The PDK used here is ASAP7 with modified .lib files: the timing, capacitance and power values were changed, while the .lef, .gds and wire RC files are unchanged. All results below are for the modified .lib, and differ from what the original PDK gives.

--- src/rtl/tt_lut_pkg.sv ---
// Shared types and limits for the truth-table LUT evaluator.
package tt_lut_pkg;

    typedef enum logic {
        RUN  = 1'b0,
        LOAD = 1'b1
    } state_t;

    localparam int MIN_N_IN = 2;
    localparam int MAX_N_IN = 6;

endpackage

--- src/rtl/tt_lut_loader.sv ---
// Serial truth-table loader: RUN/LOAD state machine, bit counter and table register(s).
// With TT_LUT_SHADOW_EN, bits land in a shadow table copied to the active one on cfg_done.
module tt_lut_loader
    import tt_lut_pkg::*;
#(
    parameter int                  N_IN    = 4,
    parameter logic [2**N_IN-1:0]  TT_INIT = 16'hA960
) (
    input  logic                 clk,
    input  logic                 rst,
    input  logic                 cfg_start,
    input  logic                 cfg_valid,
    input  logic                 cfg_bit,
    output logic                 cfg_done,
    output state_t               state,
    output logic [2**N_IN-1:0]   tt_active
);

    localparam int              W        = 2**N_IN;
    localparam logic [N_IN:0]   LAST_CNT = (N_IN+1)'(W - 1);

    state_t          state_nxt;
    logic            shift_en;
    logic            load_last;
    logic [N_IN:0]   bit_cnt;

    // NOTE: sequential state uses <= so every flop updates from pre-edge values.
    always_ff @(posedge clk) begin
        if (rst) state <= RUN;
        else     state <= state_nxt;
    end

    always_comb begin
        state_nxt = state;
        case (state)
            RUN:     if (cfg_start) state_nxt = LOAD;
            LOAD:    if (cfg_start)      state_nxt = LOAD;
                     else if (load_last) state_nxt = RUN;
            default: state_nxt = RUN;
        endcase
    end

    // NOTE: every comb output gets a default first so no path infers a latch.
    always_comb begin
        shift_en  = 1'b0;
        load_last = 1'b0;
        if (state == LOAD && !cfg_start && cfg_valid) begin
            shift_en  = 1'b1;
            load_last = (bit_cnt == LAST_CNT);
        end
    end

    // A restart (cfg_start) wins over a bit arriving in the same cycle.
    always_ff @(posedge clk) begin
        if (rst) begin
            bit_cnt  <= '0;
            cfg_done <= 1'b0;
        end else begin
            cfg_done <= load_last;
            if (cfg_start)     bit_cnt <= '0;
            else if (shift_en) bit_cnt <= bit_cnt + 1'b1;
        end
    end

`ifdef TT_LUT_SHADOW_EN
    logic [W-1:0] tt_shadow;

    // NOTE: the shadow is fully overwritten before any copy, so it needs no reset.
    always_ff @(posedge clk) begin
        if (shift_en) tt_shadow <= {tt_shadow[W-2:0], cfg_bit};
    end

    always_ff @(posedge clk) begin
        if (rst)           tt_active <= TT_INIT;
        else if (cfg_done) tt_active <= tt_shadow;
    end
`else
    always_ff @(posedge clk) begin
        if (rst)           tt_active <= TT_INIT;
        else if (shift_en) tt_active <= {tt_active[W-2:0], cfg_bit};
    end
`endif

endmodule

--- src/rtl/tt_lut_eval.sv ---
// Truth-table function evaluator with valid/ready handshakes and a serial table loader.
// Optional macro TT_LUT_SHADOW_EN: load into a shadow table so evaluation continues during LOAD.
module tt_lut_eval
    import tt_lut_pkg::*;
#(
    parameter int                  N_IN    = 4,
    parameter logic [2**N_IN-1:0]  TT_INIT = 16'hA960
) (
    input  logic             clk,
    input  logic             rst,
    input  logic             cfg_start,
    input  logic             cfg_valid,
    input  logic             cfg_bit,
    output logic             cfg_done,
    input  logic             in_valid,
    output logic             in_ready,
    input  logic [N_IN-1:0]  in_data,
    output logic             out_valid,
    input  logic             out_ready,
    output logic             out_data
);

    localparam int W = 2**N_IN;

    state_t           state;
    logic [W-1:0]     tt_active;
    logic             run_ok;
    logic             accept;
    logic [N_IN-1:0]  tt_idx;

    tt_lut_loader #(
        .N_IN    (N_IN),
        .TT_INIT (TT_INIT)
    ) u_loader (
        .clk       (clk),
        .rst       (rst),
        .cfg_start (cfg_start),
        .cfg_valid (cfg_valid),
        .cfg_bit   (cfg_bit),
        .cfg_done  (cfg_done),
        .state     (state),
        .tt_active (tt_active)
    );

    // A load request in RUN always takes priority over an operand that cycle.
`ifdef TT_LUT_SHADOW_EN
    assign run_ok = !(state == RUN && cfg_start);
`else
    assign run_ok = (state == RUN) && !cfg_start;
`endif

    assign in_ready = run_ok && (!out_valid || out_ready);
    assign accept   = in_valid && in_ready;

    // MSB-first table: index W-1-idx is simply the bitwise complement of idx.
    assign tt_idx = ~in_data;

    always_ff @(posedge clk) begin
        if (rst) begin
            out_valid <= 1'b0;
            out_data  <= 1'b0;
        end else if (accept) begin
            out_valid <= 1'b1;
            out_data  <= tt_active[tt_idx];
        end else if (out_ready) begin
            out_valid <= 1'b0;
        end
    end

endmodule

--- config.mk ---
export PLATFORM = asap7
export DESIGN_NAME = tt_lut_eval
export DESIGN_NICKNAME = d
export VERILOG_FILES = /design/src/rtl/tt_lut_pkg.sv /design/src/rtl/tt_lut_loader.sv /design/src/rtl/tt_lut_eval.sv
export SDC_FILE = /design/constraint.sdc
export NUM_CORES = 1
export LEC_CHECK = 0
export BUFFER_PORTS_ARGS = -buffer_cell BUFx2_ASAP7_75t_R
export CORE_UTILIZATION = 40
export CORNER = TC
export DETAILED_ROUTE_END_ITERATION = 7
export GPL_TIMING_DRIVEN = 0
export SETUP_SLACK_MARGIN = 50.0
export SYNTH_ARGS = -nofsm -noshare
export SYNTH_HDL_FRONTEND = slang
export SYNTH_SLANG_ARGS = --single-unit
export TC_NLDM_LIB_FILES = /design/modified/asap7sc7p5t_AO_RVT_TT_nldm_211120.lib /design/modified/asap7sc7p5t_INVBUF_RVT_TT_nldm_220122.lib /design/modified/asap7sc7p5t_OA_RVT_TT_nldm_211120.lib /design/modified/asap7sc7p5t_SIMPLE_RVT_TT_nldm_211120.lib /design/modified/asap7sc7p5t_SEQ_RVT_TT_nldm_220123.lib
--- constraint.sdc ---
# times in ps, capacitances in fF
create_clock -name clk -period 520 [get_ports clk]
set_clock_uncertainty 15 [all_clocks]
set_input_delay 26 -clock clk [delete_from_list [all_inputs] [get_ports clk]]
set_output_delay 26 -clock clk [all_outputs]
set_load 3 [all_outputs]
--- asap7_excerpts/config.mk ---
# Some lines of asap7/config.mk
# A value set with ?= is a default, which the design's own settings replace.
export DONT_USE_CELLS          = *x1p*_ASAP7* *xp*_ASAP7*
export DONT_USE_CELLS          += SDF* ICG*
export IO_PLACER_H             ?= M4
export IO_PLACER_V             ?= M5
export PLACE_DENSITY ?= 0.60
export MIN_ROUTING_LAYER       ?= M2
export MIN_CLK_ROUTING_LAYER   ?= M4
export MAX_ROUTING_LAYER       ?= M7
--- asap7_excerpts/tech.lef ---
# Some lines of asap7/lef/asap7_tech_1x_201209.lef
LAYER M2
  TYPE ROUTING ;
  DIRECTION HORIZONTAL ;
  WIDTH 0.018 ;
  PITCH 0.045 0.036 ;
END M2
LAYER M3
  TYPE ROUTING ;
  DIRECTION VERTICAL ;
  PITCH 0.036 ;
  WIDTH 0.018 ;
END M3
LAYER M4
  TYPE ROUTING ;
  DIRECTION HORIZONTAL ;
  PITCH 0.048 ;
  WIDTH 0.024 ;
END M4
LAYER M5
  TYPE ROUTING ;
  DIRECTION VERTICAL ;
  PITCH 0.048 ;
  WIDTH 0.024 ;
END M5
LAYER M6
  TYPE ROUTING ;
  DIRECTION HORIZONTAL ;
  PITCH 0.064 ;
  WIDTH 0.032 ;
END M6
LAYER M7
  TYPE ROUTING ;
  DIRECTION VERTICAL ;
  PITCH 0.064 ;
  WIDTH 0.032 ;
  TYPE ROUTING ;
  DIRECTION VERTICAL ;
END M7
# Some lines of asap7/lef/asap7sc7p5t_28_R_1x_220121a.lef
SITE asap7sc7p5t
  CLASS CORE ;
  SIZE 0.054 BY 0.270 ;
END asap7sc7p5t
--- asap7_excerpts/setRC.tcl ---
# Some lines of asap7/setRC.tcl
# kohm/um and fF/um, for estimates until the routed wires are extracted.
set_layer_rc -layer M2 -resistance 4.62311E-02 -capacitance 1.84542E-01
set_layer_rc -layer M3 -resistance 3.63251E-02 -capacitance 1.53955E-01
set_layer_rc -layer M4 -resistance 2.03083E-02 -capacitance 1.89434E-01
set_layer_rc -layer M5 -resistance 1.93005E-02 -capacitance 1.71593E-01
set_layer_rc -layer M6 -resistance 1.18619E-02 -capacitance 1.76146E-01
set_layer_rc -layer M7 -resistance 1.25311E-02 -capacitance 1.47030E-01
set_wire_rc -signal -resistance 3.23151E-02 -capacitance 1.73323E-01
set_wire_rc -clock -resistance 5.13971E-02 -capacitance 1.44549E-01
--- asap7_excerpts/modified/cells.lib ---
/* modified .lib: these are not the original PDK's values */
/* Excerpt of the modified library that the flow read. Cells: for some kinds of gate, the type with
   the most total area after synthesis of run 1. It also covers part of the worst setup path after
   layout of run 1. Delay tables are given for some arcs of that path, cut to the rows and columns
   near its slews and loads. Of an arc's conditions, only those that set its delay on the path are
   kept. Further tables are examples, with their first few index points only. Units and nominal
   conditions, the same in each file, are given once. Everything else is left out. */
/* /design/modified/asap7sc7p5t_AO_RVT_TT_nldm_211120.lib (modified) */
library (asap7sc7p5t_AO_RVT_TT_nldm_211120) {
  delay_model : table_lookup;
  capacitive_load_unit (1,ff);
  leakage_power_unit : "1pW";
  time_unit : "1ps";
  voltage_unit : "1V";
  input_threshold_pct_fall : 50;
  input_threshold_pct_rise : 50;
  nom_voltage : 0.7;
  output_threshold_pct_fall : 50;
  output_threshold_pct_rise : 50;
  slew_lower_threshold_pct_fall : 10;
  slew_lower_threshold_pct_rise : 10;
  slew_upper_threshold_pct_fall : 90;
  slew_upper_threshold_pct_rise : 90;
  lu_table_template (delay_template_7x7_x1) {
    variable_1 : input_net_transition;
    variable_2 : total_output_net_capacitance;
  }
  cell (AO21x1_ASAP7_75t_R) {
    area : 0.08748;
    leakage_power () {
      value : 114.053;
    }
    pin (Y) {
      direction : output;
      function : "(A1 * A2) + (B)";
      timing () {
        related_pin : "A1";
        timing_sense : positive_unate;
        timing_type : combinational;
        cell_rise (delay_template_7x7_x1) {
          index_1 ("5, 10");
          index_2 ("0.72, 1.44, 2.88");
          values ( \
            "12.1165, 14.4947, 18.816", \
            "12.9216, 15.2986, 19.616" \
          );
        }
      }
    }
    pin (A1) {
      direction : input;
      capacitance : 0.572706;
      rise_capacitance : 0.572706;
      fall_capacitance : 0.563903;
    }
    pin (A2) {
      direction : input;
      capacitance : 0.587121;
      rise_capacitance : 0.587121;
      fall_capacitance : 0.586698;
    }
    pin (B) {
      direction : input;
      capacitance : 0.587859;
      rise_capacitance : 0.581445;
      fall_capacitance : 0.587859;
    }
  }
}
/* /design/modified/asap7sc7p5t_INVBUF_RVT_TT_nldm_220122.lib (modified) */
library (asap7sc7p5t_INVBUF_RVT_TT_nldm_211120) {
  lu_table_template (delay_template_7x7_x1) {
    variable_1 : input_net_transition;
    variable_2 : total_output_net_capacitance;
  }
  cell (BUFx2_ASAP7_75t_R) {
    area : 0.0729;
    leakage_power () {
      value : 99.591;
    }
    pin (Y) {
      direction : output;
      function : "A";
    }
    pin (A) {
      direction : input;
      capacitance : 0.464823;
      rise_capacitance : 0.464823;
      fall_capacitance : 0.46478;
    }
  }
  cell (BUFx6f_ASAP7_75t_R) {
    area : 0.1458;
    pin (Y) {
      direction : output;
      function : "A";
      timing () {
        related_pin : "A";
        timing_sense : positive_unate;
        timing_type : combinational;
        cell_fall (delay_template_7x7_x1) {
          index_1 ("10, 20, 40");
          index_2 ("2.88, 5.76, 11.52");
          values ( \
            "13.0875, 14.7528, 17.5407", \
            "15.7327, 17.3744, 20.1626", \
            "20.1825, 21.9057, 24.7907" \
          );
        }
      }
    }
    pin (A) {
      direction : input;
      capacitance : 1.0465;
      rise_capacitance : 1.04547;
      fall_capacitance : 1.0465;
    }
  }
  cell (INVx1_ASAP7_75t_R) {
    area : 0.04374;
    leakage_power () {
      value : 33.2532;
    }
    pin (Y) {
      direction : output;
      function : "!A";
      timing () {
        related_pin : "A";
        timing_sense : negative_unate;
        timing_type : combinational;
        cell_rise (delay_template_7x7_x1) {
          index_1 ("5, 10, 20");
          index_2 ("0.72, 1.44");
          values ( \
            "8.70301, 12.4", \
            "10.9612, 14.636", \
            "14.6074, 19.2384" \
          );
        }
      }
    }
    pin (A) {
      direction : input;
      capacitance : 0.607529;
      rise_capacitance : 0.607529;
      fall_capacitance : 0.607254;
    }
  }
}
/* /design/modified/asap7sc7p5t_OA_RVT_TT_nldm_211120.lib (modified) */
library (asap7sc7p5t_OA_RVT_TT_nldm_211120) {
  lu_table_template (delay_template_7x7_x1) {
    variable_1 : input_net_transition;
    variable_2 : total_output_net_capacitance;
  }
  power_lut_template (power_template_7x7_x1) {
    variable_1 : input_transition_time;
    variable_2 : total_output_net_capacitance;
  }
  cell (OA211x2_ASAP7_75t_R) {
    area : 0.11664;
    leakage_power () {
      value : 150.524;
    }
    pin (Y) {
      direction : output;
      function : "(A1 * B * C) + (A2 * B * C)";
      timing () {
        related_pin : "C";
        timing_sense : positive_unate;
        timing_type : combinational;
        when : "(A1 * A2 * B)";
        cell_fall (delay_template_7x7_x1) {
          index_1 ("10, 20");
          index_2 ("1.44, 2.88");
          values ( \
            "40.1938, 44.4355", \
            "43.7882, 48.0252" \
          );
        }
      }
      internal_power () {
        related_pin : "C";
        when : "(!A1 * A2 * B)";
        rise_power (power_template_7x7_x1) {
          index_1 ("5, 10, 20");
          index_2 ("1.44, 2.88, 5.76");
          values ( \
            "0.295571, 0.305279, 0.317684", \
            "0.292475, 0.302402, 0.315659", \
            "0.29027, 0.299436, 0.311895" \
          );
        }
      }
    }
    pin (A1) {
      direction : input;
      capacitance : 0.47833;
      rise_capacitance : 0.473461;
      fall_capacitance : 0.47833;
    }
    pin (A2) {
      direction : input;
      capacitance : 0.50657;
      rise_capacitance : 0.506318;
      fall_capacitance : 0.50657;
    }
    pin (B) {
      direction : input;
      capacitance : 0.385936;
      rise_capacitance : 0.385936;
      fall_capacitance : 0.379798;
    }
    pin (C) {
      direction : input;
      capacitance : 0.396365;
      rise_capacitance : 0.396365;
      fall_capacitance : 0.387939;
    }
  }
}
/* /design/modified/asap7sc7p5t_SIMPLE_RVT_TT_nldm_211120.lib (modified) */
library (asap7sc7p5t_SIMPLE_RVT_TT_nldm_211120) {
  lu_table_template (delay_template_7x7_x1) {
    variable_1 : input_net_transition;
    variable_2 : total_output_net_capacitance;
  }
  power_lut_template (power_template_7x7_x1) {
    variable_1 : input_transition_time;
    variable_2 : total_output_net_capacitance;
  }
  cell (AND2x2_ASAP7_75t_R) {
    area : 0.08748;
    leakage_power () {
      value : 89.8716;
    }
    pin (Y) {
      direction : output;
      function : "(A * B)";
      timing () {
        related_pin : "A";
        timing_sense : positive_unate;
        timing_type : combinational;
        cell_rise (delay_template_7x7_x1) {
          index_1 ("5, 10, 20");
          index_2 ("1.44, 2.88, 5.76");
          values ( \
            "14.52, 17.1975, 21.8493", \
            "15.4251, 18.0945, 22.7643", \
            "17.1501, 19.8149, 24.4728" \
          );
        }
      }
    }
    pin (A) {
      direction : input;
      capacitance : 0.546158;
      rise_capacitance : 0.546158;
      fall_capacitance : 0.531216;
    }
    pin (B) {
      direction : input;
      capacitance : 0.594744;
      rise_capacitance : 0.594408;
      fall_capacitance : 0.594744;
    }
  }
  cell (NAND2x1_ASAP7_75t_R) {
    area : 0.08748;
    leakage_power () {
      value : 77.5502;
    }
    pin (Y) {
      direction : output;
      function : "(!A) + (!B)";
      timing () {
        related_pin : "A";
        timing_sense : negative_unate;
        timing_type : combinational;
        cell_rise (delay_template_7x7_x1) {
          index_1 ("5, 10");
          index_2 ("0.72, 1.44, 2.88");
          values ( \
            "10.0658, 12.9411, 18.5491", \
            "11.7297, 14.6994, 20.2887" \
          );
        }
      }
      internal_power () {
        related_pin : "B";
        rise_power (power_template_7x7_x1) {
          index_1 ("5, 10, 20");
          index_2 ("0.72, 1.44, 2.88");
          values ( \
            "0.248186, 0.258058, 0.266054", \
            "0.238422, 0.246157, 0.255104", \
            "0.228763, 0.234648, 0.243564" \
          );
        }
      }
    }
    pin (A) {
      direction : input;
      capacitance : 1.0793;
      rise_capacitance : 1.0793;
      fall_capacitance : 1.03983;
    }
    pin (B) {
      direction : input;
      capacitance : 1.07946;
      rise_capacitance : 1.07784;
      fall_capacitance : 1.07946;
    }
  }
  cell (NOR2x1_ASAP7_75t_R) {
    area : 0.08748;
    leakage_power () {
      value : 96.8341;
    }
    pin (Y) {
      direction : output;
      function : "(!A * !B)";
      timing () {
        related_pin : "A";
        timing_sense : negative_unate;
        timing_type : combinational;
        cell_rise (delay_template_7x7_x1) {
          index_1 ("5, 10, 20");
          index_2 ("0.72, 1.44, 2.88");
          values ( \
            "7.78677, 10.1407, 14.778", \
            "9.04829, 11.4208, 16.0822", \
            "11.0512, 13.6912, 18.3776" \
          );
        }
      }
    }
    pin (A) {
      direction : input;
      capacitance : 0.971319;
      rise_capacitance : 0.934831;
      fall_capacitance : 0.971319;
    }
    pin (B) {
      direction : input;
      capacitance : 0.986665;
      rise_capacitance : 0.986665;
      fall_capacitance : 0.984269;
    }
  }
  cell (OR2x2_ASAP7_75t_R) {
    area : 0.08748;
    pin (Y) {
      direction : output;
      function : "(A) + (B)";
      timing () {
        related_pin : "B";
        timing_sense : positive_unate;
        timing_type : combinational;
        cell_fall (delay_template_7x7_x1) {
          index_1 ("20, 40");
          index_2 ("1.44, 2.88");
          values ( \
            "32.786, 36.8953", \
            "39.9193, 44.0903" \
          );
        }
      }
    }
    pin (A) {
      direction : input;
      capacitance : 0.532053;
      rise_capacitance : 0.520231;
      fall_capacitance : 0.532053;
    }
    pin (B) {
      direction : input;
      capacitance : 0.546802;
      rise_capacitance : 0.546802;
      fall_capacitance : 0.545537;
    }
  }
  cell (OR3x1_ASAP7_75t_R) {
    area : 0.08748;
    leakage_power () {
      value : 82.9807;
    }
    pin (Y) {
      direction : output;
      function : "(A) + (B) + (C)";
      timing () {
        related_pin : "A";
        timing_sense : positive_unate;
        timing_type : combinational;
        cell_fall (delay_template_7x7_x1) {
          index_1 ("10, 20, 40");
          index_2 ("0.72, 1.44, 2.88");
          values ( \
            "32.1427, 36.4576, 43.5628", \
            "35.5871, 39.8915, 46.988", \
            "42.1537, 46.5554, 53.7287" \
          );
        }
      }
    }
    pin (A) {
      direction : input;
      capacitance : 0.621084;
      rise_capacitance : 0.621084;
      fall_capacitance : 0.618883;
    }
    pin (B) {
      direction : input;
      capacitance : 0.580715;
      rise_capacitance : 0.56883;
      fall_capacitance : 0.580715;
    }
    pin (C) {
      direction : input;
      capacitance : 0.581015;
      rise_capacitance : 0.568022;
      fall_capacitance : 0.581015;
    }
  }
  cell (OR5x1_ASAP7_75t_R) {
    area : 0.11664;
    pin (Y) {
      direction : output;
      function : "(A) + (B) + (C) + (D) + (E)";
      timing () {
        related_pin : "E";
        timing_sense : positive_unate;
        timing_type : combinational;
        cell_fall (delay_template_7x7_x1) {
          index_1 ("5, 10, 20, 40");
          index_2 ("1.44, 2.88");
          values ( \
            "59.983, 68.6758", \
            "61.2612, 70.0043", \
            "63.5291, 72.265", \
            "67.4222, 76.1458" \
          );
        }
      }
    }
    pin (A) {
      direction : input;
      capacitance : 0.542494;
      rise_capacitance : 0.542494;
      fall_capacitance : 0.541062;
    }
    pin (B) {
      direction : input;
      capacitance : 0.49315;
      rise_capacitance : 0.481064;
      fall_capacitance : 0.49315;
    }
    pin (C) {
      direction : input;
      capacitance : 0.491406;
      rise_capacitance : 0.478973;
      fall_capacitance : 0.491406;
    }
    pin (D) {
      direction : input;
      capacitance : 0.492068;
      rise_capacitance : 0.479893;
      fall_capacitance : 0.492068;
    }
    pin (E) {
      direction : input;
      capacitance : 0.531241;
      rise_capacitance : 0.518184;
      fall_capacitance : 0.531241;
    }
  }
  cell (XNOR2x2_ASAP7_75t_R) {
    area : 0.16038;
    leakage_power () {
      value : 141.922;
    }
    pin (Y) {
      direction : output;
      function : "(A * B) + (!A * !B)";
      timing () {
        related_pin : "A";
        timing_sense : positive_unate;
        timing_type : combinational;
        when : "B";
        cell_rise (delay_template_7x7_x1) {
          index_1 ("5, 10, 20");
          index_2 ("1.44, 2.88, 5.76");
          values ( \
            "18.9925, 22.1977, 27.7022", \
            "19.9939, 23.1987, 28.7042", \
            "21.9437, 25.1379, 30.6229" \
          );
        }
      }
    }
    pin (A) {
      direction : input;
      capacitance : 0.914296;
      rise_capacitance : 0.910289;
      fall_capacitance : 0.914296;
    }
    pin (B) {
      direction : input;
      capacitance : 0.883927;
      rise_capacitance : 0.883927;
      fall_capacitance : 0.785624;
    }
  }
}
/* /design/modified/asap7sc7p5t_SEQ_RVT_TT_nldm_220123.lib (modified) */
library (asap7sc7p5t_SEQ_RVT_TT_nldm_220123) {
  lu_table_template (delay_template_7x7) {
    variable_1 : input_net_transition;
    variable_2 : total_output_net_capacitance;
  }
  power_lut_template (passive_power_template_7x1) {
    variable_1 : input_transition_time;
  }
  cell (DFFHQNx1_ASAP7_75t_R) {
    area : 0.2916;
    leakage_power () {
      value : 135.545;
    }
    pin (QN) {
      direction : output;
      function : "IQN";
      timing () {
        related_pin : "CLK";
        timing_sense : non_unate;
        timing_type : rising_edge;
        cell_fall (delay_template_7x7) {
          index_1 ("10, 20, 40, 80");
          index_2 ("1.44, 2.88");
          values ( \
            "55.5085, 64.3241", \
            "58.9778, 67.7916", \
            "64.945, 73.757", \
            "73.1457, 81.9626" \
          );
        }
      }
    }
    pin (CLK) {
      direction : input;
      capacitance : 0.526957;
      rise_capacitance : 0.526658;
      fall_capacitance : 0.526957;
      internal_power () {
        when : "(!D * !QN)";
        fall_power (passive_power_template_7x1) {
          index_1 ("5, 10");
          values ( \
            "0.556622, 0.553293" \
          );
        }
      }
    }
    pin (D) {
      direction : input;
      capacitance : 0.620292;
      rise_capacitance : 0.620292;
      fall_capacitance : 0.616834;
    }
    ff (IQN,IQNN) {
      clocked_on : "CLK";
      next_state : "!D";
    }
  }
}
(results with the modified .lib)
# Use of the excerpt's cells after synthesis of run 1

Instances and area:

| library cell    | count | area of all instances (sq um) |
|---|---|---|
| DFFHQNx1        | 25    | 7.290 |
| NAND2x1         | 29    | 2.537 |
| OA211x2         | 14    | 1.633 |
| AO21x1          | 11    | 0.962 |
| INVx1           | 16    | 0.700 |
| AND2x2          | 7     | 0.612 |
| BUFx2           | 8     | 0.583 |
| NOR2x1          | 5     | 0.437 |
| XNOR2x2         | 2     | 0.321 |
| OR3x1           | 3     | 0.262 |
| BUFx6f          | 1     | 0.146 |
| OR5x1           | 1     | 0.117 |
| OR2x2           | 1     | 0.087 |
| other types (8) | 18    | 1.895 |
| total           | 141   | 17.583 |

# Worst setup path after layout of run 1, arc by arc

Loads are pin plus wire capacitance. Wire resistance can move a delay away from a plain table lookup.

Kind: register to register
Launch clock arrival: 38.2 ps

Arc by arc:

| library cell | arc     | edge in and out | wire delay to the input (ps) | input transition (ps) | load capacitance (fF) | cell delay (ps) |
|---|---|---|---|---|---|---|
| DFFHQNx1     | CLK->QN | rise->fall      | 0.0                          | 36.4                  | 1.98                  | 67.1 |
| OR3x1        | A->Y    | fall->fall      | 0.2                          | 31.1                  | 1.17                  | 41.9 |
| BUFx6f       | A->Y    | fall->fall      | 0.1                          | 18.4                  | 8.52                  | 17.2 |
| OR5x1        | E->Y    | fall->fall      | 2.3                          | 14.0                  | 2.41                  | 67.9 |
| OR2x2        | B->Y    | fall->fall      | 0.2                          | 35.1                  | 1.54                  | 38.4 |
| OA211x2      | C->Y    | fall->fall      | 0.1                          | 14.5                  | 0.69                  | 39.6 |

Arrival: 313.4 ps
Required time: 546.2 ps
Slack: 232.8 ps

(results with the modified .lib)
==> results of run 1 <==
per-layer routing:
metal | vias up | track usage, % | share of wire [%]
M6 | 0 | 0 | 0
M1 | 515 | - | -
M7 | - | 0 | 0
M2 | 632 | 11.67 | 44
M4 | 13 | 2.123 | 5.1
M5 | 0 | 1.995 | 4.7
M3 | 35 | 9.732 | 46
logic make-up after synthesis:
| kind of cell | synth area share, % |
|---|---|
| and+or+nand+nor | 26.20 |
| AOI/OAI and AO/OA | 22.06 |
| buffers and inverters | 8.458 |
| DFF | 41.46 |
| xor gates and xnor gates | 1.824 |
state kept, by name, summed over array words and instances (netlist names):
signal / flops
out_valid: 1
u_loader.bit_cnt: 5
u_loader.cfg_done: 1
out_data: 1
u_loader.tt_active: 16
u_loader.state: 1
cell usage in the layout (no fill, tap or decap):
cell          count
AO32x1            2
OR5x1             1
AOI211x1          1
AND3x1            4
OR4x1             2
AO21x1           11
AND2x2            7
NOR2x1            5
INVx2             1
OA211x2          14
CKINVDCx5p33      1
BUFx6f            1
OAI21x1           2
DFFHQNx1         25
INVx1            16
AOI21x1           2
OR2x2             1
XNOR2x2           2
OR3x1             3
OA21x2            4
BUFx2            32
NAND2x1          29
metrics by stage:
stage / setup WS (ps) / utilization [%] / area, um^2 / total power, W
global placement: 241.0 / 46.52 / 19.86 / 0.00007998
CTS: 235.4 / 49.32 / 21.05 / 0.0001094
detailed placement: 236.9 / 46.52 / 19.86 / 0.00008007
global route: 230.1 / 49.32 / 21.05 / 0.0001120
finish: 232.8 / 49.32 / 21.05 / 0.0001085
floorplan: 247.3 / - / 17.58 / 0.00007658
power breakdown:
group / internal, W / total [W] / switching [W]
logic: 0.0000116 / 0.0000197 / 0.00000808
registers: 0.0000573 / 0.0000591 / 0.00000181
clock network: 0.00000897 / 0.0000298 / 0.0000208
worst paths after layout:
path / from / endpoint / slack, ps
worst min register to register: u_loader.bit_cnt[3] / u_loader.bit_cnt[3] / 49
worst max register to register: u_loader.state / u_loader.state / 233
worst min-delay path: cfg_start / u_loader.bit_cnt[1] / 2
worst max-delay path: u_loader.state / u_loader.state / 233
critical path: stages, from the launching register on:
cell	delay (ps)
DFFHQNx1	67
OR3x1	42
BUFx6f	17
OR5x1	68
OR2x2	38
OA211x2	40
cell usage after synthesis, drive strengths merged:
master	count	area share, %
OR3	3	1.5
DFFHQN	25	41
OAI21	2	1.3
AO32	2	1.3
AO21	11	5.5
OA211	14	9.3
OR4	2	1.2
AOI211	1	1.0
AOI21	2	1.3
AND3	4	2.0
INV	17	4.3
OR5	1	0.66
NAND2	29	14
XNOR2	2	1.8
NOR2	5	2.5
BUF	9	4.1
OA21	4	2.3
OR2	1	0.50
AND2	7	3.5
final cells by class:
cell class | instances | area (um^2) | area share (%)
plain buffers | 9 | 0.7290 | 3.463
clock buffers | 3 | 0.2187 | 1.039
clock inverters | 1 | 0.3208 | 1.524
inverters | 17 | 0.7582 | 3.601
multi-input cells | 90 | 8.806 | 41.83
flip-flops and latches | 25 | 7.290 | 34.63
well taps | 48 | 1.400 | 6.648
repair buffers | 21 | 1.531 | 7.271
repair_timing:
item	in CTS	in global routing
hold buffers	9	0
endpoints found under the setup margin	0	0
hold endpoints to repair	13	0
==> flow_metrics.py, run 1 <==
metrics = {
    "place": {
        "port_buffers": 12,
        "gp_congestion": 0.4816,
        "dp.cells": 201,
        "place_hpwl_um": 217.6,
    },
    "drt": {
        "ant_nets": 0,
        "dr.pass1.iters": 2,
        "drt-initial-drc-count": 25,
        "drt_wl_total_um": 296,
        "wl_m3_um": 137,
        "avgRoutedWirePerCell_um": 1.383,
        "routed_via_density": 5.584,
        "route.vias.total": 1195,
        "wl_m4_um": 15,
        "drc_errors": 0,
        "drt-m2-wl_um": 129,
    },
    "pwr": {
        "p_leak_nw": 13.07,
        "ir_drop_mv": 1.328,
        "p_per_area_nw_per_um2": 5154,
    },
    "finish": {
        "layout-drive-gt1-share_pct": 37.95,
        "antenna_cells": 0,
        "nNetsFinal": 178,
        "area_growth_pct": 19.74,
        "final_cells": 214,
        "fill_cells": 246,
    },
    "global_route": {
        "grt.overflow.total": 0,
        "grt_pass1_wl_um": 505,
        "grt_max_degree": 17,
        "grt_usage_pct": 5.222,
        "grt_pass1_vias": 1161,
    },
    "timing": {
        "period_needed_ps": 287.2,
        "final.setup.tns_ps": 0,
        "rsz0062_at_grt": "no",
        "setup_viol": 0,
        "hold_ws_ps": 2.246,
        "maxSlewHeadroom_pct": 83.49,
        "tightest_slew_ps": 52.85,
        "slew_violations": 0,
        "fmax_mhz": 3482,
        "finalHoldViolCount": 0,
        "fin_crit_sh_pct": 55.23,
    },
    "die": {
        "initial_utilization_pct": 41.19,
        "dieHeight_um": 8.630,
        "core_area_um2": 42.69,
        "die_w_um": 8.630,
        "rows": 24,
        "io_pins": 15,
        "die-area_um2": 74.48,
    },
    "worst_setup_path": {
        "arrival_ps": 313,
        "crit_type": "flop to flop",
        "reg2reg_depth": 5,
        "crit_fanout": 9,
        "end_kind": "flop",
        "crit_required_ps": 546,
        "critPathLaunchType": "flop",
    },
    "synthesis": {
        "syn-num-nets": 152,
        "synth.distinct_cells": 21,
        "netlist_instances": 141,
        "yosys_register_bits": 25,
        "netlist_area_um2": 17.58,
        "yosysWarnings": 1,
        "syn_area_per_cell_um2": 0.1247,
        "yosysSeqAreaShare_pct": 41.46,
    },
    "clock_tree": {
        "clk_latency_ps": 40,
        "root_buffer": "BUFx2",
        "clock_path_buffers": 2,
        "cts_setup_buffers": 0,
        "clock_sinks": 25,
        "cts_buffers": 3,
        "ctsResizeCount": 0,
        "cts_tree": "done",
        "htreeDepth": 1,
        "cts.clk_slew.worst_paths_ps": 40,
    },
    "status": {
        "status": "complete, no violations",
    },
    "run": {
        "cap_viol_max_count": 0,
    },
    "min_path": {
        "hold-path-cell-count": 4,
        "hold_class": "input port to flop",
    },
}
No activity file was read; power rests on OpenSTA's default activity.
==> run 2, diff against run 1 <==
clock period = 260 ps   (was 520 ps; I/O delays follow)
(results with the modified .lib)
==> run 2 against run 1 <==
- sequential cell count unchanged
- first-iteration DRC count decreased by 68%
- critical endpoint unchanged
- sequential share of layout area decreased by 2.6 points
- global-route usage increased by 0.56 points
- combinational power increased by 130%
- register-to-register slack got worse by 240 ps
- the run now ends with setup timing unresolved
- fmax increased by 9.1%
==> flow_metrics.py, run 2 (synthesis results as in run 1) <==
metrics = {
    "place": {
        "place_ws_ps": -16.91,
        "gp_congestion": 0.4820,
        "place_hpwl_um": 218.8,
        "dp.cells": 201,
        "placed_cell_area_um2": 19.90,
        "port_buffers": 12,
    },
    "worst_setup_path": {
        "slowest_stage": "DFFHQNx1",
        "cp_slowest_stage_delay_ps": 67,
        "crit_family": "simple AND/OR/NAND/NOR gates",
        "path_cells": "OR3x1 > BUFx6f > OR5x1 > OR2x2 > OA211x2",
        "crit_required_ps": 286,
        "crit_fanout": 3,
        "arrival_ps": 289,
        "end_kind": "flop",
        "critPathLaunchType": "flop",
        "crit_type": "flop to flop",
        "cp_num_buf_inv": 1,
    },
    "die": {
        "initial_utilization_pct": 41.19,
        "die-area_um2": 74.48,
        "dieHeight_um": 8.630,
        "rows": 24,
        "die_w_um": 8.630,
        "core_area_um2": 42.69,
        "io_pins": 15,
    },
    "clock_tree": {
        "htreeDepth": 1,
        "clock_path_buffers": 2,
        "clk_latency_ps": 41,
        "root_buffer": "BUFx2",
        "cts_buffers": 3,
        "cts.clk_slew.worst_paths_ps": 36,
        "cts_tree": "done",
        "clock_sinks": 25,
    },
    "pwr": {
        "power.total_w": 0.0002225,
        "p_per_area_nw_per_um2": 9789,
        "ir_drop_mv": 2.601,
        "p_leak_nw": 15.25,
    },
    "run": {
        "cap_viol_max_count": 0,
    },
    "drt": {
        "drc_errors": 0,
        "routed_via_density": 5.642,
        "drt_wl_total_um": 329,
        "avgRoutedWirePerCell_um": 1.418,
        "route.vias.total": 1309,
        "ant_nets": 0,
        "drt-initial-drc-count": 8,
        "dr.pass1.iters": 2,
    },
    "finish": {
        "final_core_util_pct": 53.24,
        "final_area_um2": 22.73,
        "layout_common_cells": "39 x BUFx2, 29 x NAND2x1, 25 x DFFHQNx1",
        "layout-drive-gt1-share_pct": 44.02,
        "area_growth_pct": 29.27,
        "antenna_cells": 0,
        "top_regs": "u_loader.tt_active x16, u_loader.bit_cnt x5",
        "layout_commonest_cell": "BUFx2",
        "largest_reg_flops": 16,
        "regMostFlops": "u_loader.tt_active",
        "final_cells": 232,
        "nNetsFinal": 196,
    },
    "timing": {
        "fmax_mhz": 3799,
        "rsz0062_at_grt": "yes",
        "fin_crit_sh_pct": 101.3,
        "tightest_slew_ps": 51.74,
        "setup_viol": 1,
        "maxSlewHeadroom_pct": 83.83,
        "period_needed_ps": 263.3,
        "finalHoldViolCount": 0,
        "fin_ws_ps": -3.252,
        "slew_violations": 0,
    },
    "global_route": {
        "grt_usage_pct": 5.785,
        "grt_pass1_vias": 1305,
        "grt.overflow.total": 0,
        "grt_max_degree": 17,
        "grt_pass1_wl_um": 552,
    },
    "status": {
        "status": "complete, but fails checks",
        "failed_checks": "setup timing",
    },
    "min_path": {
        "hold_class": "input port to flop",
    },
}
-- run 2: cell type report --
cell class	instances	area (um^2)
clock buffers	3	0.2187
well taps	48	1.400
inverters	17	0.7582
flip-flops and latches	25	7.290
fillers	248	19.96
clock inverters	1	0.3208
plain buffers	9	0.9623
multi-input cells	90	8.806
repair buffers	39	2.974
-- run 2: per-stage QoR --
stage          hold WS [ps]  setup TNS [ps]
2_1_floorplan         8.194          -9.543
3_3_place_gp          22.59          -17.89
3_5_place_dp          22.22          -19.48
4_1_cts              0.3855          -4.819
5_1_grt             0.09408          -14.25
6_report              1.033          -3.252
-- run 2: path summary, 6_finish.rpt --
path                            cells after the start                  end  slack (ps)                start
worst max register to register                      5       u_loader.state          -3       u_loader.state
worst max-delay path                                5       u_loader.state          -3       u_loader.state
worst min-delay path                                5             out_data           1           in_data[2]
worst min register to register                      2  u_loader.bit_cnt[3]          49  u_loader.bit_cnt[3]
-- run 2: worst register-to-register path: cells and delay by family (launching register included) --
| kind | cells | stage delay [ps] |
|---|---|---|
| buf+inv | 1 | 14 |
| simple gates | 3 | 134 |
| compound gates | 1 | 37 |
| flops | 1 | 67 |
-- run 2: timing repair --
action,CTS,global route
hold buffers,18,0
setup buffers,8,1
setup endpoints to repair,13,23
endpoints found under the hold margin,18,0
pin swaps,6,5
gates resized for setup,4,0
-- run 2: where the power goes --
part            total, W  switching [W]  internal [W]  leakage [nW]
combinational  0.0000448      0.0000176     0.0000273          11.8
sequential      0.000118     0.00000345      0.000114          3.24
clock          0.0000597      0.0000418     0.0000179         0.242
-- run 2: per-layer routing --
metal | up-vias | GRT usage, % | routed length [um]
M2 | 686 | 12.33 | 132
M5 | 0 | 1.938 | 15
M6 | 0 | 0 | 0
M3 | 55 | 11.66 | 162
M1 | 551 | - | -
M4 | 17 | 2.123 | 19
M7 | - | 0 | 0
==> run 3, diff against run 2 <==
--- a/config.mk
+++ b/config.mk
@@ -8,2 +8,3 @@
 export BUFFER_PORTS_ARGS = -buffer_cell BUFx2_ASAP7_75t_R
+export CORE_ASPECT_RATIO = 0.6
 export CORE_UTILIZATION = 40
==> constraint.sdc (replaced) <==
# times in ps, capacitances in fF
create_clock -name clk -period 280 [get_ports clk]
set_clock_uncertainty 15 [all_clocks]
set_input_delay 14 -clock clk [delete_from_list [all_inputs] [get_ports clk]]
set_output_delay 14 -clock clk [all_outputs]
set_load 10 [all_outputs]
(results with the modified .lib)
==> run 3 against run 2 <==
- the flow now finishes without violations
- sequential share of layout area down 0.31 points
- wire length is 6.7% higher
- cell count decreased by 3.4%
- design area is 0.96% higher
- utilization rose by 2.1 points
==> flow_metrics.py, run 3 (synthesis results as in run 1) <==
metrics = {
    "status": {
        "status": "complete, no violations",
    },
    "place": {
        "place_hpwl_um": 235.3,
        "port_buffers": 12,
        "gp_congestion": 0.5094,
        "dp.cells": 189,
        "placed_cell_area_um2": 19.51,
    },
    "global_route": {
        "grtUsagem2_pct": 14.77,
        "grt.overflow.total": 0,
        "use_m3_pct": 9.840,
        "gr-max-usage-layer": "M2",
        "grt_usage_pct": 5.684,
        "grt_max_degree": 14,
        "grt_pass1_vias": 1217,
        "grt_pass1_wl_um": 549,
        "grt_use_m4_pct": 2.316,
    },
    "worst_setup_path": {
        "arrival_ps": 288,
        "path_cells": "OR3x1 > BUFx6f > OR5x1 > OR2x2 > OA211x2",
        "critPathLaunchType": "flop",
        "slowest_stage": "DFFHQNx1",
        "rr_endpoint": "u_loader.state",
        "crit_fanout": 2,
        "end_kind": "flop",
        "crit_type": "flop to flop",
        "reg2reg_depth": 5,
        "crit_required_ps": 305,
        "reg2reg_from": "u_loader.state",
        "rrSetupSlack_ps": 17,
        "cp_slowest_stage_delay_ps": 63,
    },
    "clock_tree": {
        "htreeDepth": 1,
        "clock_path_buffers": 2,
        "clock_sinks": 25,
        "root_buffer": "BUFx2",
        "cts.clk_slew.worst_paths_ps": 35,
        "clk_latency_ps": 37,
        "cts_tree": "done",
        "cts_buffers": 3,
    },
    "die": {
        "die_w_um": 10.56,
        "initial_utilization_pct": 42.40,
        "io_pins": 15,
        "rows": 18,
        "core_area_um2": 41.47,
        "dieHeight_um": 7.135,
        "die-area_um2": 75.34,
    },
    "drt": {
        "avgRoutedWirePerCell_um": 1.567,
        "route.vias.total": 1351,
        "ant_nets": 0,
        "dr.pass1.iters": 3,
        "drt_wl_total_um": 351,
        "drt-initial-drc-count": 41,
        "drc_errors": 0,
        "routed_via_density": 6.031,
    },
    "pwr": {
        "power.total_w": 0.0002094,
        "p_per_area_nw_per_um2": 9127,
        "ir_drop_mv": 2.263,
        "p_leak_nw": 16.83,
    },
    "finish": {
        "layout_commonest_cell": "BUFx2",
        "top_regs": "u_loader.tt_active x16, u_loader.bit_cnt x5",
        "area_growth_pct": 30.52,
        "regMostFlops": "u_loader.tt_active",
        "nNetsFinal": 200,
        "layout-drive-gt1-share_pct": 45.74,
        "layout_common_cells": "35 x BUFx2, 29 x NAND2x1, 25 x DFFHQNx1",
        "final_area_um2": 22.95,
        "final_cells": 224,
        "final_core_util_pct": 55.34,
        "largest_reg_flops": 16,
        "antenna_cells": 0,
        "fill_cells": 233,
    },
    "timing": {
        "maxSlewHeadroom_pct": 82.83,
        "fmax_mhz": 3804,
        "finalHoldViolCount": 0,
        "rsz0062_at_grt": "yes",
        "fin_crit_sh_pct": 93.90,
        "slew_violations": 0,
        "final.setup.tns_ps": 0,
        "setup_viol": 0,
        "tightest_slew_ps": 54.94,
        "period_needed_ps": 262.9,
    },
    "min_path": {
        "hold_class": "input port to flop",
        "hold-path-cell-count": 5,
        "hold_end": "out_data",
        "hp-start": "in_data[2]",
    },
    "run": {
        "cap_viol_max_count": 0,
    },
}
run 3: cell count changes in the layout (fill, tap and decap cells not counted), sizes merged:
cell,delta
BUF,+5
CKINVDC,-1
run 3: area by class of cell:
cell class | count | area, um^2 | share of cell area, %
well taps | 36 | 1.050 | 4.574
flip-flops and latches | 25 | 7.290 | 31.77
plain buffers | 9 | 1.035 | 4.511
repair buffers | 43 | 3.689 | 16.07
inverters | 17 | 0.7727 | 3.367
clock buffers | 4 | 0.3062 | 1.334
multi-input cells | 90 | 8.806 | 38.37
run 3: how the worst max path moves through the flow:
stage | start | end | cells after the start
after detailed placement | u_loader.state | u_loader.state | 5
after global placement | u_loader.state | u_loader.state | 5
final | u_loader.state | u_loader.state | 5
after CTS | u_loader.state | u_loader.state | 5
after floorplan | u_loader.state | u_loader.state | 5
after global routing | u_loader.state | u_loader.state | 5
run 3: per-layer routing:
layer  wire length [um]  part of all wire [%]
M2                  170                    48
M5                    5                   1.4
M7                    0                     0
M3                  148                    42
M6                    0                     0
M4                   27                   7.7
run 3: report_power, final:
part,switching [W],leakage [nW],internal [W]
Sequential,0.00000332,3.24,0.000106
Clock,0.0000345,0.224,0.0000188
Combinational,0.0000190,13.4,0.0000274
run 3: stage by stage:
step / setup WS (ps) / hold WS (ps)
2_1_floorplan: 10.44 / 9.193
3_3_place_gp: 2.643 / 23.33
3_5_place_dp: 0.5157 / 23.19
4_1_cts: 18.16 / 0.4097
5_1_grt: 14.32 / 4.610
6_report: 17.09 / 4.297
run 3: what timing repair did:
| item | in CTS | in global routing |
|---|---|---|
| gates resized for setup | 2 | 14 |
| setup buffers | 7 | 8 |
| pin swaps | 5 | 10 |
| endpoints found under the setup margin | 9 | 17 |
| hold buffers | 14 | 1 |
| gates cloned | 0 | 1 |
| endpoints found under the hold margin | 16 | 1 |
run 3: worst max-delay path: cells and delay by family, from the launching register on:
family / cells / cell delay, ps
buffers and inverters: 1 / 15
AO/OA/AOI/OAI: 1 / 37
AND/OR/NAND/NOR: 3 / 135
flip-flops: 1 / 63
